## src/rtl/bcd_pkg.sv

```systemverilog
// rtl/bcd_pkg.sv - shared BCD constants and conversion helpers
package bcd_pkg;

    localparam int BCD_W = 4;
    localparam logic [BCD_W-1:0] BCD_MAX = 4'd9;

    function automatic logic bcd_valid(input logic [BCD_W-1:0] nibble);
        return nibble <= BCD_MAX;
    endfunction

    // Vectors are carried as 16 bits (4 digits max); ndig selects how many count.
    function automatic int unsigned bcd_to_bin(input logic [15:0] vec, input int ndig);
        int unsigned acc;
        int unsigned weight;
        acc = 0;
        weight = 1;
        for (int i = 0; i < 4; i++) begin
            if (i < ndig) begin
                acc = acc + 32'(vec[4*i +: 4]) * weight;
                weight = weight * 10;
            end
        end
        return acc;
    endfunction

    function automatic logic [15:0] bin_to_bcd(input int unsigned value);
        logic [15:0] r;
        int unsigned v;
        v = value;
        r = '0;
        for (int i = 0; i < 4; i++) begin
            r[4*i +: 4] = 4'(v % 10);
            v = v / 10;
        end
        return r;
    endfunction

endpackage

```

## src/rtl/bcd_modn_counter_if.sv

```systemverilog
// rtl/bcd_modn_counter_if.sv - control and status bundle of the BCD modulo-N counter
interface bcd_modn_counter_if #(
    parameter int NDIG = 2
);
    logic                load;
    logic                en;
    logic                up;
    logic [4*NDIG-1:0]   d;
    logic [4*NDIG-1:0]   q;
    logic                tc;
    logic                co;
    logic                load_err;

    modport master (
        output load, en, up, d,
        input  q, tc, co, load_err
    );

    modport slave (
        input  load, en, up, d,
        output q, tc, co, load_err
    );
endinterface

```

## src/rtl/bcd_digit.sv

```systemverilog
// rtl/bcd_digit.sv - next-value logic for one BCD digit, counting up or down
module bcd_digit
    import bcd_pkg::*;
(
    input  logic [BCD_W-1:0] cur,
    input  logic             ci,
    input  logic             up,
    output logic [BCD_W-1:0] nxt,
    output logic             co_up,
    output logic             co_dn
);

    assign co_up = ci & (cur == BCD_MAX);
    assign co_dn = ci & (cur == '0);

    always_comb begin
        nxt = cur;
        if (ci) begin
            if (up) begin
                nxt = (cur >= BCD_MAX) ? '0 : cur + 4'd1;
            end else begin
                nxt = (cur == '0) ? BCD_MAX : cur - 4'd1;
            end
        end
    end

endmodule

```

## src/rtl/bcd_modn_counter.sv

```systemverilog
// rtl/bcd_modn_counter.sv - multi-digit BCD modulo-N up/down counter with validated load and cascade carry
module bcd_modn_counter
    import bcd_pkg::*;
#(
    parameter int NDIG    = 2,
    parameter int MODULUS = 60,
    parameter int WRAP    = 1
) (
    input  logic                  clk,
    input  logic                  clr_n,
    bcd_modn_counter_if.slave     bus
);

    localparam int          W         = BCD_W * NDIG;
    localparam int unsigned MOD_U     = MODULUS;
    localparam logic [15:0] TERM_FULL = bin_to_bcd(MOD_U - 1);
    localparam logic [W-1:0] TERM     = TERM_FULL[W-1:0];

    logic [W-1:0]    q_r;
    logic [W-1:0]    chain_nxt;
    logic [W-1:0]    nxt;
    logic            err_r;
    logic [NDIG:0]   ci;
    logic [NDIG-1:0] co_up;
    logic [NDIG-1:0] co_dn;

    // With ci[0] tied high, the down-borrow out of the top digit means q is all zeros.
    assign ci[0] = 1'b1;

    for (genvar g = 0; g < NDIG; g++) begin : g_digit
        bcd_digit u_digit (
            .cur   (q_r[g*BCD_W +: BCD_W]),
            .ci    (ci[g]),
            .up    (bus.up),
            .nxt   (chain_nxt[g*BCD_W +: BCD_W]),
            .co_up (co_up[g]),
            .co_dn (co_dn[g])
        );
        assign ci[g+1] = bus.up ? co_up[g] : co_dn[g];
    end

    logic at_top;
    logic tc;
    assign at_top = (q_r == TERM);
    assign tc     = bus.up ? at_top : ci[NDIG];

    logic [15:0]  d_ext;
    logic         d_nibbles_ok;
    logic         load_ok;

    always_comb begin
        d_ext = '0;
        d_ext[W-1:0] = bus.d;
        d_nibbles_ok = 1'b1;
        for (int i = 0; i < NDIG; i++) begin
            d_nibbles_ok = d_nibbles_ok & bcd_valid(bus.d[i*BCD_W +: BCD_W]);
        end
    end

    assign load_ok = d_nibbles_ok && (bcd_to_bin(d_ext, NDIG) < MOD_U);

    // Terminal override sits over the ripple chain so q stays inside 0..MODULUS-1.
    always_comb begin
        nxt = q_r;
        if (bus.load) begin
            if (load_ok) begin
                nxt = bus.d;
            end
        end else if (bus.en) begin
            if (tc) begin
                if (WRAP != 0) begin
                    nxt = bus.up ? '0 : TERM;
                end
            end else begin
                nxt = chain_nxt;
            end
        end
    end

    always_ff @(posedge clk) begin
        if (!clr_n) begin
            q_r   <= '0;
            err_r <= 1'b0;
        end else begin
            q_r <= nxt;
            if (bus.load) begin
                err_r <= ~load_ok;
            end
        end
    end

    assign bus.q        = q_r;
    assign bus.tc       = tc;
    assign bus.co       = bus.en & tc;
    assign bus.load_err = err_r;

endmodule

```

## src/flat_wrapper.sv

```systemverilog
// flat-port wrapper written by rule: the top's interface ports become plain ports
module bcd_modn_counter_flat import bcd_pkg::*;
#(
    parameter int NDIG    = 2,
    parameter int MODULUS = 60,
    parameter int WRAP    = 1
)
  (clk, clr_n, bus_load, bus_en, bus_up, bus_d, bus_q, bus_tc, bus_co, bus_load_err);
  bcd_modn_counter_if #(.NDIG(NDIG)) bus_i ();
  input  logic clk;
  input  logic clr_n;
  input wire logic [$bits(bus_i.load)-1:0] bus_load;
  input wire logic [$bits(bus_i.en)-1:0] bus_en;
  input wire logic [$bits(bus_i.up)-1:0] bus_up;
  input wire logic [$bits(bus_i.d)-1:0] bus_d;
  output wire logic [$bits(bus_i.q)-1:0] bus_q;
  output wire logic [$bits(bus_i.tc)-1:0] bus_tc;
  output wire logic [$bits(bus_i.co)-1:0] bus_co;
  output wire logic [$bits(bus_i.load_err)-1:0] bus_load_err;
  assign bus_i.load = bus_load;
  assign bus_i.en = bus_en;
  assign bus_i.up = bus_up;
  assign bus_i.d = bus_d;
  assign bus_q = bus_i.q;
  assign bus_tc = bus_i.tc;
  assign bus_co = bus_i.co;
  assign bus_load_err = bus_i.load_err;
  bcd_modn_counter #(.NDIG(NDIG), .MODULUS(MODULUS), .WRAP(WRAP)) u_core (.clk(clk), .clr_n(clr_n), .bus(bus_i));
endmodule
```

## config.mk

```make
export PLATFORM = asap7
export DESIGN_NAME = bcd_modn_counter_flat
export DESIGN_NICKNAME = d
export VERILOG_FILES = /design/src/rtl/bcd_pkg.sv /design/src/rtl/bcd_modn_counter_if.sv /design/src/rtl/bcd_digit.sv /design/src/rtl/bcd_modn_counter.sv /design/src/flat_wrapper.sv
export SDC_FILE = /design/constraint.sdc
export NUM_CORES = 1
export LEC_CHECK = 0
export BUFFER_PORTS_ARGS = -buffer_cell BUFx2_ASAP7_75t_R
export CAP_MARGIN = 20
export CORE_MARGIN = 0.5
export CORE_UTILIZATION = 30
export CORNER = BC
export CTS_CLUSTER_SIZE = 40
export DETAILED_ROUTE_END_ITERATION = 8
export PLACE_DENSITY = 0.59
export SKIP_CTS_REPAIR_TIMING = 1
export SLEW_MARGIN = 20
export SYNTH_ARGS = -nofsm -noshare
export SYNTH_HDL_FRONTEND = slang
export SYNTH_SLANG_ARGS = --single-unit
```

## constraint.sdc

```tcl
# times in ps, capacitances in fF
create_clock -name clk -period 240 [get_ports clk]
set_input_delay 12 -clock clk [delete_from_list [all_inputs] [get_ports clk]]
set_output_delay 12 -clock clk [all_outputs]
set_load 2 [all_outputs]
```

==> metrics.yaml, run 1 <==
pwr:
  pwr-share-comb_pct: 54.0
  leakagePower_uw: 0.0133
  vdd_drop_max_v: 0.00153
  fin_total_pwr_uw: 260
  swShare_pct: 37.4
  pwr-share-clk_pct: 16.5
  p_per_area_mw_per_mm2: 12500
  intPower_uw: 162
  power_switching_uw: 97.3
  p_seq_share_pct: 29.6
yosys:
  synth-simple-area-share_pct: 30.8
  synth-seq-cells: 9
  yosys-top-cells-area: "DFFHQNx1 (14%), OA211x2 (7.7%), AO21x1 (7.2%), AND2x2 (5.3%), NAND2x1 (5.3%)"
  yosys_most_used_dff: "DFFHQNx1"
  ys_top_cells_by_count: "AO21x1 (15), INVx1 (13), OA211x2 (12)"
  synth_comb_area_leader: "compound AO/OA/AOI/OAI gates"
  synth_compound_area_share_pct: 31.0
  synth_warnings: 1
  netlist.area_leader.share_pct: 14.4
  synthArstFlopShare_pct: 0
  synth_top_cell_by_area: "DFFHQNx1"
  synth_area_um2: 18.3
  avgSynthCellArea_um2: 0.112
  synth_most_common_cell: "AO21x1"
  synth_nets: 177
  netlist_instances: 163
  ys_seq_area_share_pct: 14.4
  synth_xor_area_share_pct: 8.14
  synth_adder_area_share_pct: 2.55
  synth.distinct_cells: 36
run_status:
  status: "complete, no violations"
clock_network:
  clockBufferDepth: 2
  tritoncts: "built"
  clockRootBuffer: "BUFx2"
  htree_levels: 1
  clk_latency_ps: 29
  cts_buffers: 3
  cts_num_sinks: 9
  clk_pin_slew_ps: 13
detailed_routing:
  vias: 1480
  first_pass_iters: 4
  routed_via_density: 6.24
  drt_iter0_drc: 30
  final_antenna_net_count: 0
  drcViolationCount: 0
  wl_per_cell_um: 1.48
  drt-total-wl_um: 351
floorplanning:
  fp.dieW_um: 8.80
  core-area_um2: 58.4
  fp.dieH_um: 8.80
  ios: 24
  die_area_um2: 77.5
  row_count: 28
  start_util_pct: 31.3
finish:
  stdcell_area_um2: 20.8
  area_delta_synth_final_pct: 14.1
  antenna_cells: 0
  drive_gt1_share_pct: 46.4
  fin_nets: 196
sta:
  hold_viol: 0
  fin_crit_sh_pct: 89.9
  fmax_mhz: 4640
  finClkSkew_ps: 1.12
  whs_ps: 3.04
  worst_slack_ps: 24.3
  tightest_slew_ps: 78.9
  rsz0062_at_grt: "no"
  relSlewSlack_pct: 75.3
  finalMaxSlewViolations: 0
  fin_setup_tns_ps: 0
  period_minus_slack_ps: 216
  setup_violations: 0
setup_path:
  slowest_stage: "DFFHQNx1"
  critPathCaptureType: "flip-flop"
  critical_path.cell_chain: "NAND2x2, OR4x1, AO21x1, AND2x2, AO32x1, NAND2x1, OA211x2"
  rrSetupSlack_ps: 24
  cp.buffers_inverters: 0
  start_kind: "flip-flop"
  path_class: "reg2reg"
  max_stage_delay_ps: 55
  required_ps: 262
  crit_fanout: 8
  crit_end: "u_core.bus.q[5]$_SDFFE_PN0P_"
  startpoint: "u_core.bus.q[2]$_SDFFE_PN0P_"
  reg2reg_from: "u_core.bus.q[2]$_SDFFE_PN0P_"
  cp_top_family: "compound AO/OA/AOI/OAI gates"
  cp_num_cells: 7
  worstPathArrival_ps: 237
  rr_endpoint: "u_core.bus.q[5]$_SDFFE_PN0P_"
  r2r_cells: 7
grt:
  grt_pass1_vias: 1329
  global_route.usage.total_pct: 5.80
  grt_pass1_wl_um: 580
  grt_max_degree: 14
  grt_overflow: 0
place:
  dp_slack_ps: 2.45
  hpwl_um: 275
  finalWeightedCongestion: 0.497
  placed_cell_area_um2: 20.6
  numPortBuffers: 23
flow_run:
  maxCapViolations: 0
worst_hold_path:
  hold_class: "in2reg"
-- routing by layer --
metal  global-route usage, %  wire, um
M6                         0         0
M5                      2.19        12
M3                      10.7       165
M4                     0.484        20
M2                      14.7       151
M7                         0         0
-- power by group through the flow --
stage | clock network, uW | logic [uW] | registers (uW)
floorplan | 0 | 133 | 69.5
global placement | 0 | 140 | 78.7
detailed placement | 0 | 140 | 78.6
CTS | 43.2 | 141 | 76.8
global route | 45.4 | 146 | 77.4
finish | 42.7 | 140 | 76.8
-- placed cells by master (no fill, tap or decap), types with 3 or more instances in the layout --
master     n
DFFHQNx1   9
OR2x2      3
OR3x1      8
XNOR2x2    5
AND3x1     7
NAND2x1   11
BUFx3      8
AO32x1     5
AND4x1     4
OA211x2   12
AO21x1    15
NOR2x1     9
OA21x2     8
AOI211x1   3
BUFx2     27
AND2x2    11
INVx1     13
-- stage by stage --
step	utilization, %	cells
2_1_floorplan	-	163
3_3_place_gp	35.2	233
3_5_place_dp	35.2	233
4_1_cts	35.7	237
5_1_grt	35.7	237
6_report	35.7	237
-- flip-flops by register name (all words and copies together) (netlist names) --
| signal | cells |
|---|---|
| u_core.bus.q | 8 |
| u_core.bus.load_err | 1 |
-- cells by family (layout without fill, tap and decap cells) --
group | count (synthesis) | count (layout)
xor gates and xnor gates | 9 | 9
adders and majority gates | 3 | 3
DFF | 9 | 9
AOI/OAI and AO/OA | 50 | 50
buffers and inverters | 32 | 50
and+or+nand+nor | 60 | 60
-- worst min path at each step --
stage,start,cells past startpoint,to
global placement,clr_n,2,u_core.bus.q[1]$_SDFFE_PN0P_
global route,clr_n,2,u_core.bus.q[1]$_SDFFE_PN0P_
CTS,clr_n,2,u_core.bus.q[1]$_SDFFE_PN0P_
detailed placement,clr_n,2,u_core.bus.q[1]$_SDFFE_PN0P_
floorplan,clr_n,1,u_core.bus.q[1]$_SDFFE_PN0P_
finish,clr_n,2,u_core.bus.q[1]$_SDFFE_PN0P_
-- layout make-up --
type,instances,area (um^2)
Fill cell,309,37.5
Multi-Input combinational cell,122,13.2
Sequential cell,9,2.62
Timing Repair Buffer,31,2.38
Tap cell,56,1.63
Inverter,15,0.685
Clock buffer,4,0.292
-- worst register-to-register path: stages, from the launching register on --
cell and delay [ps]:
DFFHQNx1 55, NAND2x2 10, OR4x1 32, AO21x1 20, AND2x2 15, AO32x1 40
NAND2x1 14, OA211x2 22
Note: power is estimated with default switching activity, not from simulation.
==> inputs of run 2 (changes only) <==
--- a/config.mk
+++ b/config.mk
@@ -12,7 +12,7 @@
 export CORNER = BC
 export CTS_CLUSTER_SIZE = 40
 export DETAILED_ROUTE_END_ITERATION = 8
-export PLACE_DENSITY = 0.59
+export GPL_TIMING_DRIVEN = 1
 export SKIP_CTS_REPAIR_TIMING = 1
 export SLEW_MARGIN = 20
 export SYNTH_ARGS = -nofsm -noshare
==> run 2 against run 1 <==
Compared with the run above: die area is the same; sequential share of layout area is the same; critical path type unchanged; combinational power is essentially flat; largest power group unchanged; hold slack lost 0.54 ps; clock power is essentially flat; via count grew 1.4%; utilization is the same; first-iteration DRC count shrank 3.3%; routed wire length grew 1.7%; global-route usage is essentially flat; sequential power is essentially flat; clock skew grew 0.25 ps.
==> metrics.yaml, run 2 (same netlist as run 1, synthesis figures left out) <==
sta:
  relSlewSlack_pct: 76.2  # was 75.3%
  hold_viol: 0  # unchanged
  fin_setup_tns_ps: 0  # unchanged
  tightest_slew_ps: 76.3  # was 78.9 ps
  period_minus_slack_ps: 215  # was 216 ps
  finClkSkew_ps: 1.37  # was 1.12 ps
  finalMaxSlewViolations: 0  # unchanged
  rsz0062_at_grt: "no"  # unchanged
  setup_violations: 0  # unchanged
  fmax_mhz: 4640  # about the same
  fin_crit_sh_pct: 89.7  # was 89.9%
finish:
  area_delta_synth_final_pct: 14.1  # unchanged
  final_common_cell: "BUFx2"  # unchanged
  largest_reg_flops: 8  # unchanged
  final_core_util_pct: 35.7  # unchanged
  stdcell_area_um2: 20.8  # unchanged
  fin_nets: 196  # unchanged
  final_cells: 237  # unchanged
  drive_gt1_share_pct: 46.4  # unchanged
  antenna_cells: 0  # unchanged
  final_cell_mix: "BUFx2 (27), AO21x1 (15), INVx1 (13), OA211x2 (12)"  # unchanged
place:
  placed_cell_area_um2: 20.6  # unchanged
  numPortBuffers: 23  # unchanged
  finalWeightedCongestion: 0.498  # was 0.497
  hpwl_um: 281  # was 275 um
  dp_cells: 233  # unchanged
clock_network:
  clk_latency_ps: 29  # about the same
  clockBufferDepth: 2  # unchanged
  cts_buffers: 3  # unchanged
  clockRootBuffer: "BUFx2"  # unchanged
  clk_pin_slew_ps: 14  # was 13 ps
  htree_levels: 1  # unchanged
  tritoncts: "built"  # unchanged
  cts_num_sinks: 9  # unchanged
floorplanning:
  ios: 24  # unchanged
  die_area_um2: 77.5  # unchanged
  fp.dieW_um: 8.80  # unchanged
  start_util_pct: 31.3  # unchanged
  fp.dieH_um: 8.80  # unchanged
  row_count: 28  # unchanged
  core-area_um2: 58.4  # unchanged
detailed_routing:
  drt-total-wl_um: 357  # was 351 um
  vias: 1501  # was 1480
  first_pass_iters: 3  # was 4
  wl_per_cell_um: 1.51  # was 1.48 um
  routed_via_density: 6.33  # was 6.24
  drt_iter0_drc: 29  # was 30
  final_antenna_net_count: 0  # unchanged
  drcViolationCount: 0  # unchanged
grt:
  global_route.usage.total_pct: 5.84  # was 5.80%
  grt_pass1_wl_um: 596  # was 580 um
  grt_overflow: 0  # unchanged
  grt_pass1_vias: 1383  # was 1329
  grt_max_degree: 14  # unchanged
pwr:
  p_per_area_mw_per_mm2: 12500  # about the same
  intPower_uw: 162  # about the same
  leakagePower_uw: 0.0133  # unchanged
  power_switching_uw: 97.1  # was 97.3 uW
  pwr-share-comb_pct: 54.0  # about the same
  vdd_drop_max_v: 0.00263  # was 0.00153 V
  swShare_pct: 37.4  # about the same
  p_seq_share_pct: 29.5  # was 29.6%
  fin_total_pwr_uw: 260  # about the same
  pwr-share-clk_pct: 16.5  # about the same
setup_path:
  path_class: "reg2reg"  # unchanged
  max_stage_delay_ps: 55  # about the same
  crit_fanout: 8  # unchanged
  required_ps: 262  # about the same
  slowest_stage: "DFFHQNx1"  # unchanged
  start_kind: "flip-flop"  # unchanged
  worstPathArrival_ps: 237  # about the same
  critical_path.cell_chain: "NAND2x2, OR4x1, AO21x1, AND2x2, AO32x1, NAND2x1, OA211x2"  # unchanged
  critPathCaptureType: "flip-flop"  # unchanged
flow_run:
  maxCapViolations: 0  # unchanged
worst_hold_path:
  hold_class: "in2reg"  # unchanged
run_status:
  status: "complete, no violations"  # unchanged
[run 2: cell counts in the layout (fill, tap and decap cells not counted)]
Identical to the previous run, type by type.
[run 2: power by group through the flow]
stage | registers, uW | logic, uW | clock network, uW
3_3_place_gp | 78.4 | 140 | 0
2_1_floorplan | 69.5 | 133 | 0
6_report | 76.5 | 140 | 42.8
4_1_cts | 76.6 | 141 | 43.5
3_5_place_dp | 78.4 | 140 | 0
5_1_grt | 77.3 | 147 | 44.9
[run 2: path summary, 6_finish.rpt]
check / start / to / slack, ps / cells after the start
max: u_core.bus.q[2]$_SDFFE_PN0P_ / u_core.bus.q[5]$_SDFFE_PN0P_ / 25 / 7
min: clr_n / u_core.bus.q[1]$_SDFFE_PN0P_ / 3 / 2
max reg2reg: u_core.bus.q[2]$_SDFFE_PN0P_ / u_core.bus.q[5]$_SDFFE_PN0P_ / 25 / 7
min reg2reg: u_core.bus.load_err$_SDFFE_PN0P_ / u_core.bus.load_err$_SDFFE_PN0P_ / 52 / 2
[run 2: routing by layer]
| layer | vias up | global-route usage (%) | wire length, um |
|---|---|---|---|
| M1 | 602 | - | - |
| M2 | 807 | 14.0 | 154 |
| M3 | 81 | 11.4 | 170 |
| M4 | 11 | 0.699 | 23 |
| M5 | 0 | 2.02 | 9 |
| M6 | 0 | 0 | 0 |
| M7 | - | 0 | 0 |
[run 2: metrics by stage]
stage / hold slack [ps] / worst slack [ps]
CTS: 2.22 / 24.8
floorplan: 12.2 / 13.9
global placement: 34.8 / 6.08
finish: 2.50 / 24.7
detailed placement: 34.5 / 2.79
global route: 2.95 / 17.3
[run 2: layout make-up]
cell class | count | area [um^2]
Tap cell | 56 | 1.63
Timing Repair Buffer | 31 | 2.38
Multi-Input combinational cell | 122 | 13.2
Fill cell | 331 | 37.5
Clock buffer | 4 | 0.292
Sequential cell | 9 | 2.62
Inverter | 15 | 0.685
[run 2: critical path, delay by kind of cell (launching register included)]
kind               cells  cell delay, ps
AOI/OAI and AO/OA      3              81
and+or+nand+nor        4              70
DFF                    1              55
==> inputs of run 3 (changes only) <==
==> constraint.sdc (replaced) <==
# times in ps, capacitances in fF
create_clock -name clk -period 190 [get_ports clk]
set_input_delay 9.5 -clock clk [delete_from_list [all_inputs] [get_ports clk]]
set_output_delay 9.5 -clock clk [all_outputs]
set_load 2 [all_outputs]
==> run 3 against run 2 <==
Compared with the run above: the flow now finishes with violations (setup timing); die area unchanged; clock skew decreased by 0.43 ps; combinational power increased by 57%; worst setup slack got worse by 37 ps; largest power group unchanged.
==> metrics.yaml, run 3 (same netlist as run 1, synthesis figures left out) <==
run_status:
  status: "complete, but fails checks"  # was complete, no violations
  violations: "setup timing"
grt:
  grt_pass1_wl_um: 620  # was 596 um
  grt_overflow: 0  # unchanged
  grt_pass1_vias: 1452  # was 1383
  grt_max_degree: 12  # was 14
  global_route.usage.total_pct: 6.24  # was 5.84%
detailed_routing:
  vias: 1573  # was 1501
  wl_per_cell_um: 1.42  # was 1.51 um
  drt-total-wl_um: 376  # was 357 um
  final_antenna_net_count: 0  # unchanged
  routed_via_density: 5.94  # was 6.33
  first_pass_iters: 2  # was 3
  drcViolationCount: 0  # unchanged
  drt_iter0_drc: 22  # was 29
finish:
  largest_reg_flops: 8  # unchanged
  final_cells: 265  # was 237
  antenna_cells: 0  # unchanged
  final_common_cell: "BUFx3"  # was BUFx2
  area_delta_synth_final_pct: 29.5  # was 14.1%
  fin_nets: 224  # was 196
  drive_gt1_share_pct: 55.5  # was 46.4%
  seqCellArea_um2: 2.65  # was 2.62 um^2
  multi_input_area_um2: 13.3  # was 13.2 um^2
  fillers: 312  # was 331
  final_cell_mix: "BUFx3 (33), BUFx2 (26), AO21x1 (15), INVx1 (13), OA211x2 (12)"  # was BUFx2 (27), AO21x1 (15), INVx1 (13), OA211x2 (12)
clock_network:
  clockRootBuffer: "BUFx2"  # unchanged
  tritoncts: "built"  # unchanged
  cts_num_sinks: 9  # unchanged
  clk_pin_slew_ps: 13  # was 14 ps
  cts_buffers: 3  # unchanged
  htree_levels: 1  # unchanged
  clockBufferDepth: 2  # unchanged
  clk_latency_ps: 28  # was 29 ps
pwr:
  p_per_area_mw_per_mm2: 15400  # was 12500 mW/mm^2
  leakagePower_uw: 0.0165  # was 0.0133 uW
  vdd_drop_max_v: 0.00245  # was 0.00263 V
sta:
  period_minus_slack_ps: 203
  fmax_mhz: 4930
  rsz0062_at_grt: "yes"  # was no
  fin_crit_sh_pct: 107
  worst_slack_ps: -12.7  # was 24.7 ps
  whs_ps: 0.654  # was 2.50 ps
  tightest_slew_ps: 46.2  # was 76.3 ps
  finalMaxSlewViolations: 0  # unchanged
  finClkSkew_ps: 0.944  # was 1.37 ps
  setup_violations: 6  # was 0
  relSlewSlack_pct: 85.6  # was 76.2%
  hold_viol: 0  # unchanged
setup_path:
  crit_fanout: 4  # was 8
  required_ps: 181  # was 262 ps
  slowest_stage: "DFFHQNx2"  # was DFFHQNx1
  start_kind: "flip-flop"  # unchanged
  worstPathArrival_ps: 193  # was 237 ps
  rrSetupSlack_ps: -7  # was 25 ps
  cp_top_family: "simple AND/OR/NAND/NOR gates"  # was compound AO/OA/AOI/OAI gates
  cp.buffers_inverters: 2  # was 0
  max_stage_delay_ps: 49  # was 55 ps
  path_class: "reg2out"  # was reg2reg
  critPathCaptureType: "primary output"  # was flip-flop
  critical_path.cell_chain: "AND4x1, BUFx3, AND4x1, OA211x2, AND2x2, BUFx3"  # was NAND2x2, OR4x1, AO21x1, AND2x2, AO32x1, NAND2x1, OA211x2
place:
  finalWeightedCongestion: 0.521  # was 0.498
  numPortBuffers: 23  # unchanged
  dp_cells: 255  # was 233
  hpwl_um: 309  # was 281 um
floorplanning:
  start_util_pct: 31.3  # unchanged
  die_area_um2: 77.5  # unchanged
  fp.dieW_um: 8.80  # unchanged
  core-area_um2: 58.4  # unchanged
  ios: 24  # unchanged
  fp.dieH_um: 8.80  # unchanged
  row_count: 28  # unchanged
worst_hold_path:
  hold_class: "in2reg"  # unchanged
flow_run:
  maxCapViolations: 0  # unchanged
## run 3: final timing paths
| path | startpoint | end | depth (start not counted) |
|---|---|---|---|
| hold reg to reg | u_core.bus.load_err$_SDFFE_PN0P_ | u_core.bus.load_err$_SDFFE_PN0P_ | 2 |
| setup / recovery | u_core.bus.q[1]$_SDFFE_PN0P_ | bus_co | 6 |
| hold / removal | clr_n | u_core.bus.q[6]$_SDFFE_PN0P_ | 2 |
| setup reg to reg | u_core.bus.q[0]$_SDFFE_PN0P_ | u_core.bus.q[7]$_SDFFE_PN0P_ | 7 |
## run 3: through the flow
stage / setup slack [ps] / total power [uW] / setup TNS [ps] / cell area, um^2 / util [%]
global route: -18.8 / 377 / -64.0 / 23.7 / 40.5
CTS: -20.5 / 355 / -85.0 / 23.0 / 39.4
finish: -12.7 / 364 / -30.5 / 23.7 / 40.5
global placement: -39.4 / 302 / -321 / 22.7 / 38.9
floorplan: -28.6 / 258 / -225 / 18.4 / -
detailed placement: -41.5 / 303 / -341 / 22.7 / 38.9
## run 3: area by class of cell
type / instances / share of cell area [%]
multi-input combinational: 122 / 56.3
timing repair buffer: 59 / 21.4
sequential: 9 / 11.2
tap: 56 / 6.90
inverter: 15 / 2.90
clock buffer: 4 / 1.23
## run 3: per-layer routing
metal  routed length, um  share of wire [%]  track usage, %  vias up
M1                     -                  -               -      659
M2                   166                 44            15.1      846
M3                   180                 48            11.6       53
M4                    16                4.3            1.07       15
M5                    13                3.5            2.53        0
M6                     0                  0               0        0
M7                     0                  0               0        -
## run 3: where the power goes
group,total [uW],switching (uW),internal [uW]
Clock,53.4,25.5,27.8
Sequential,90.3,8.16,82.1
Combinational,220,95.8,124
Total,364,130,234
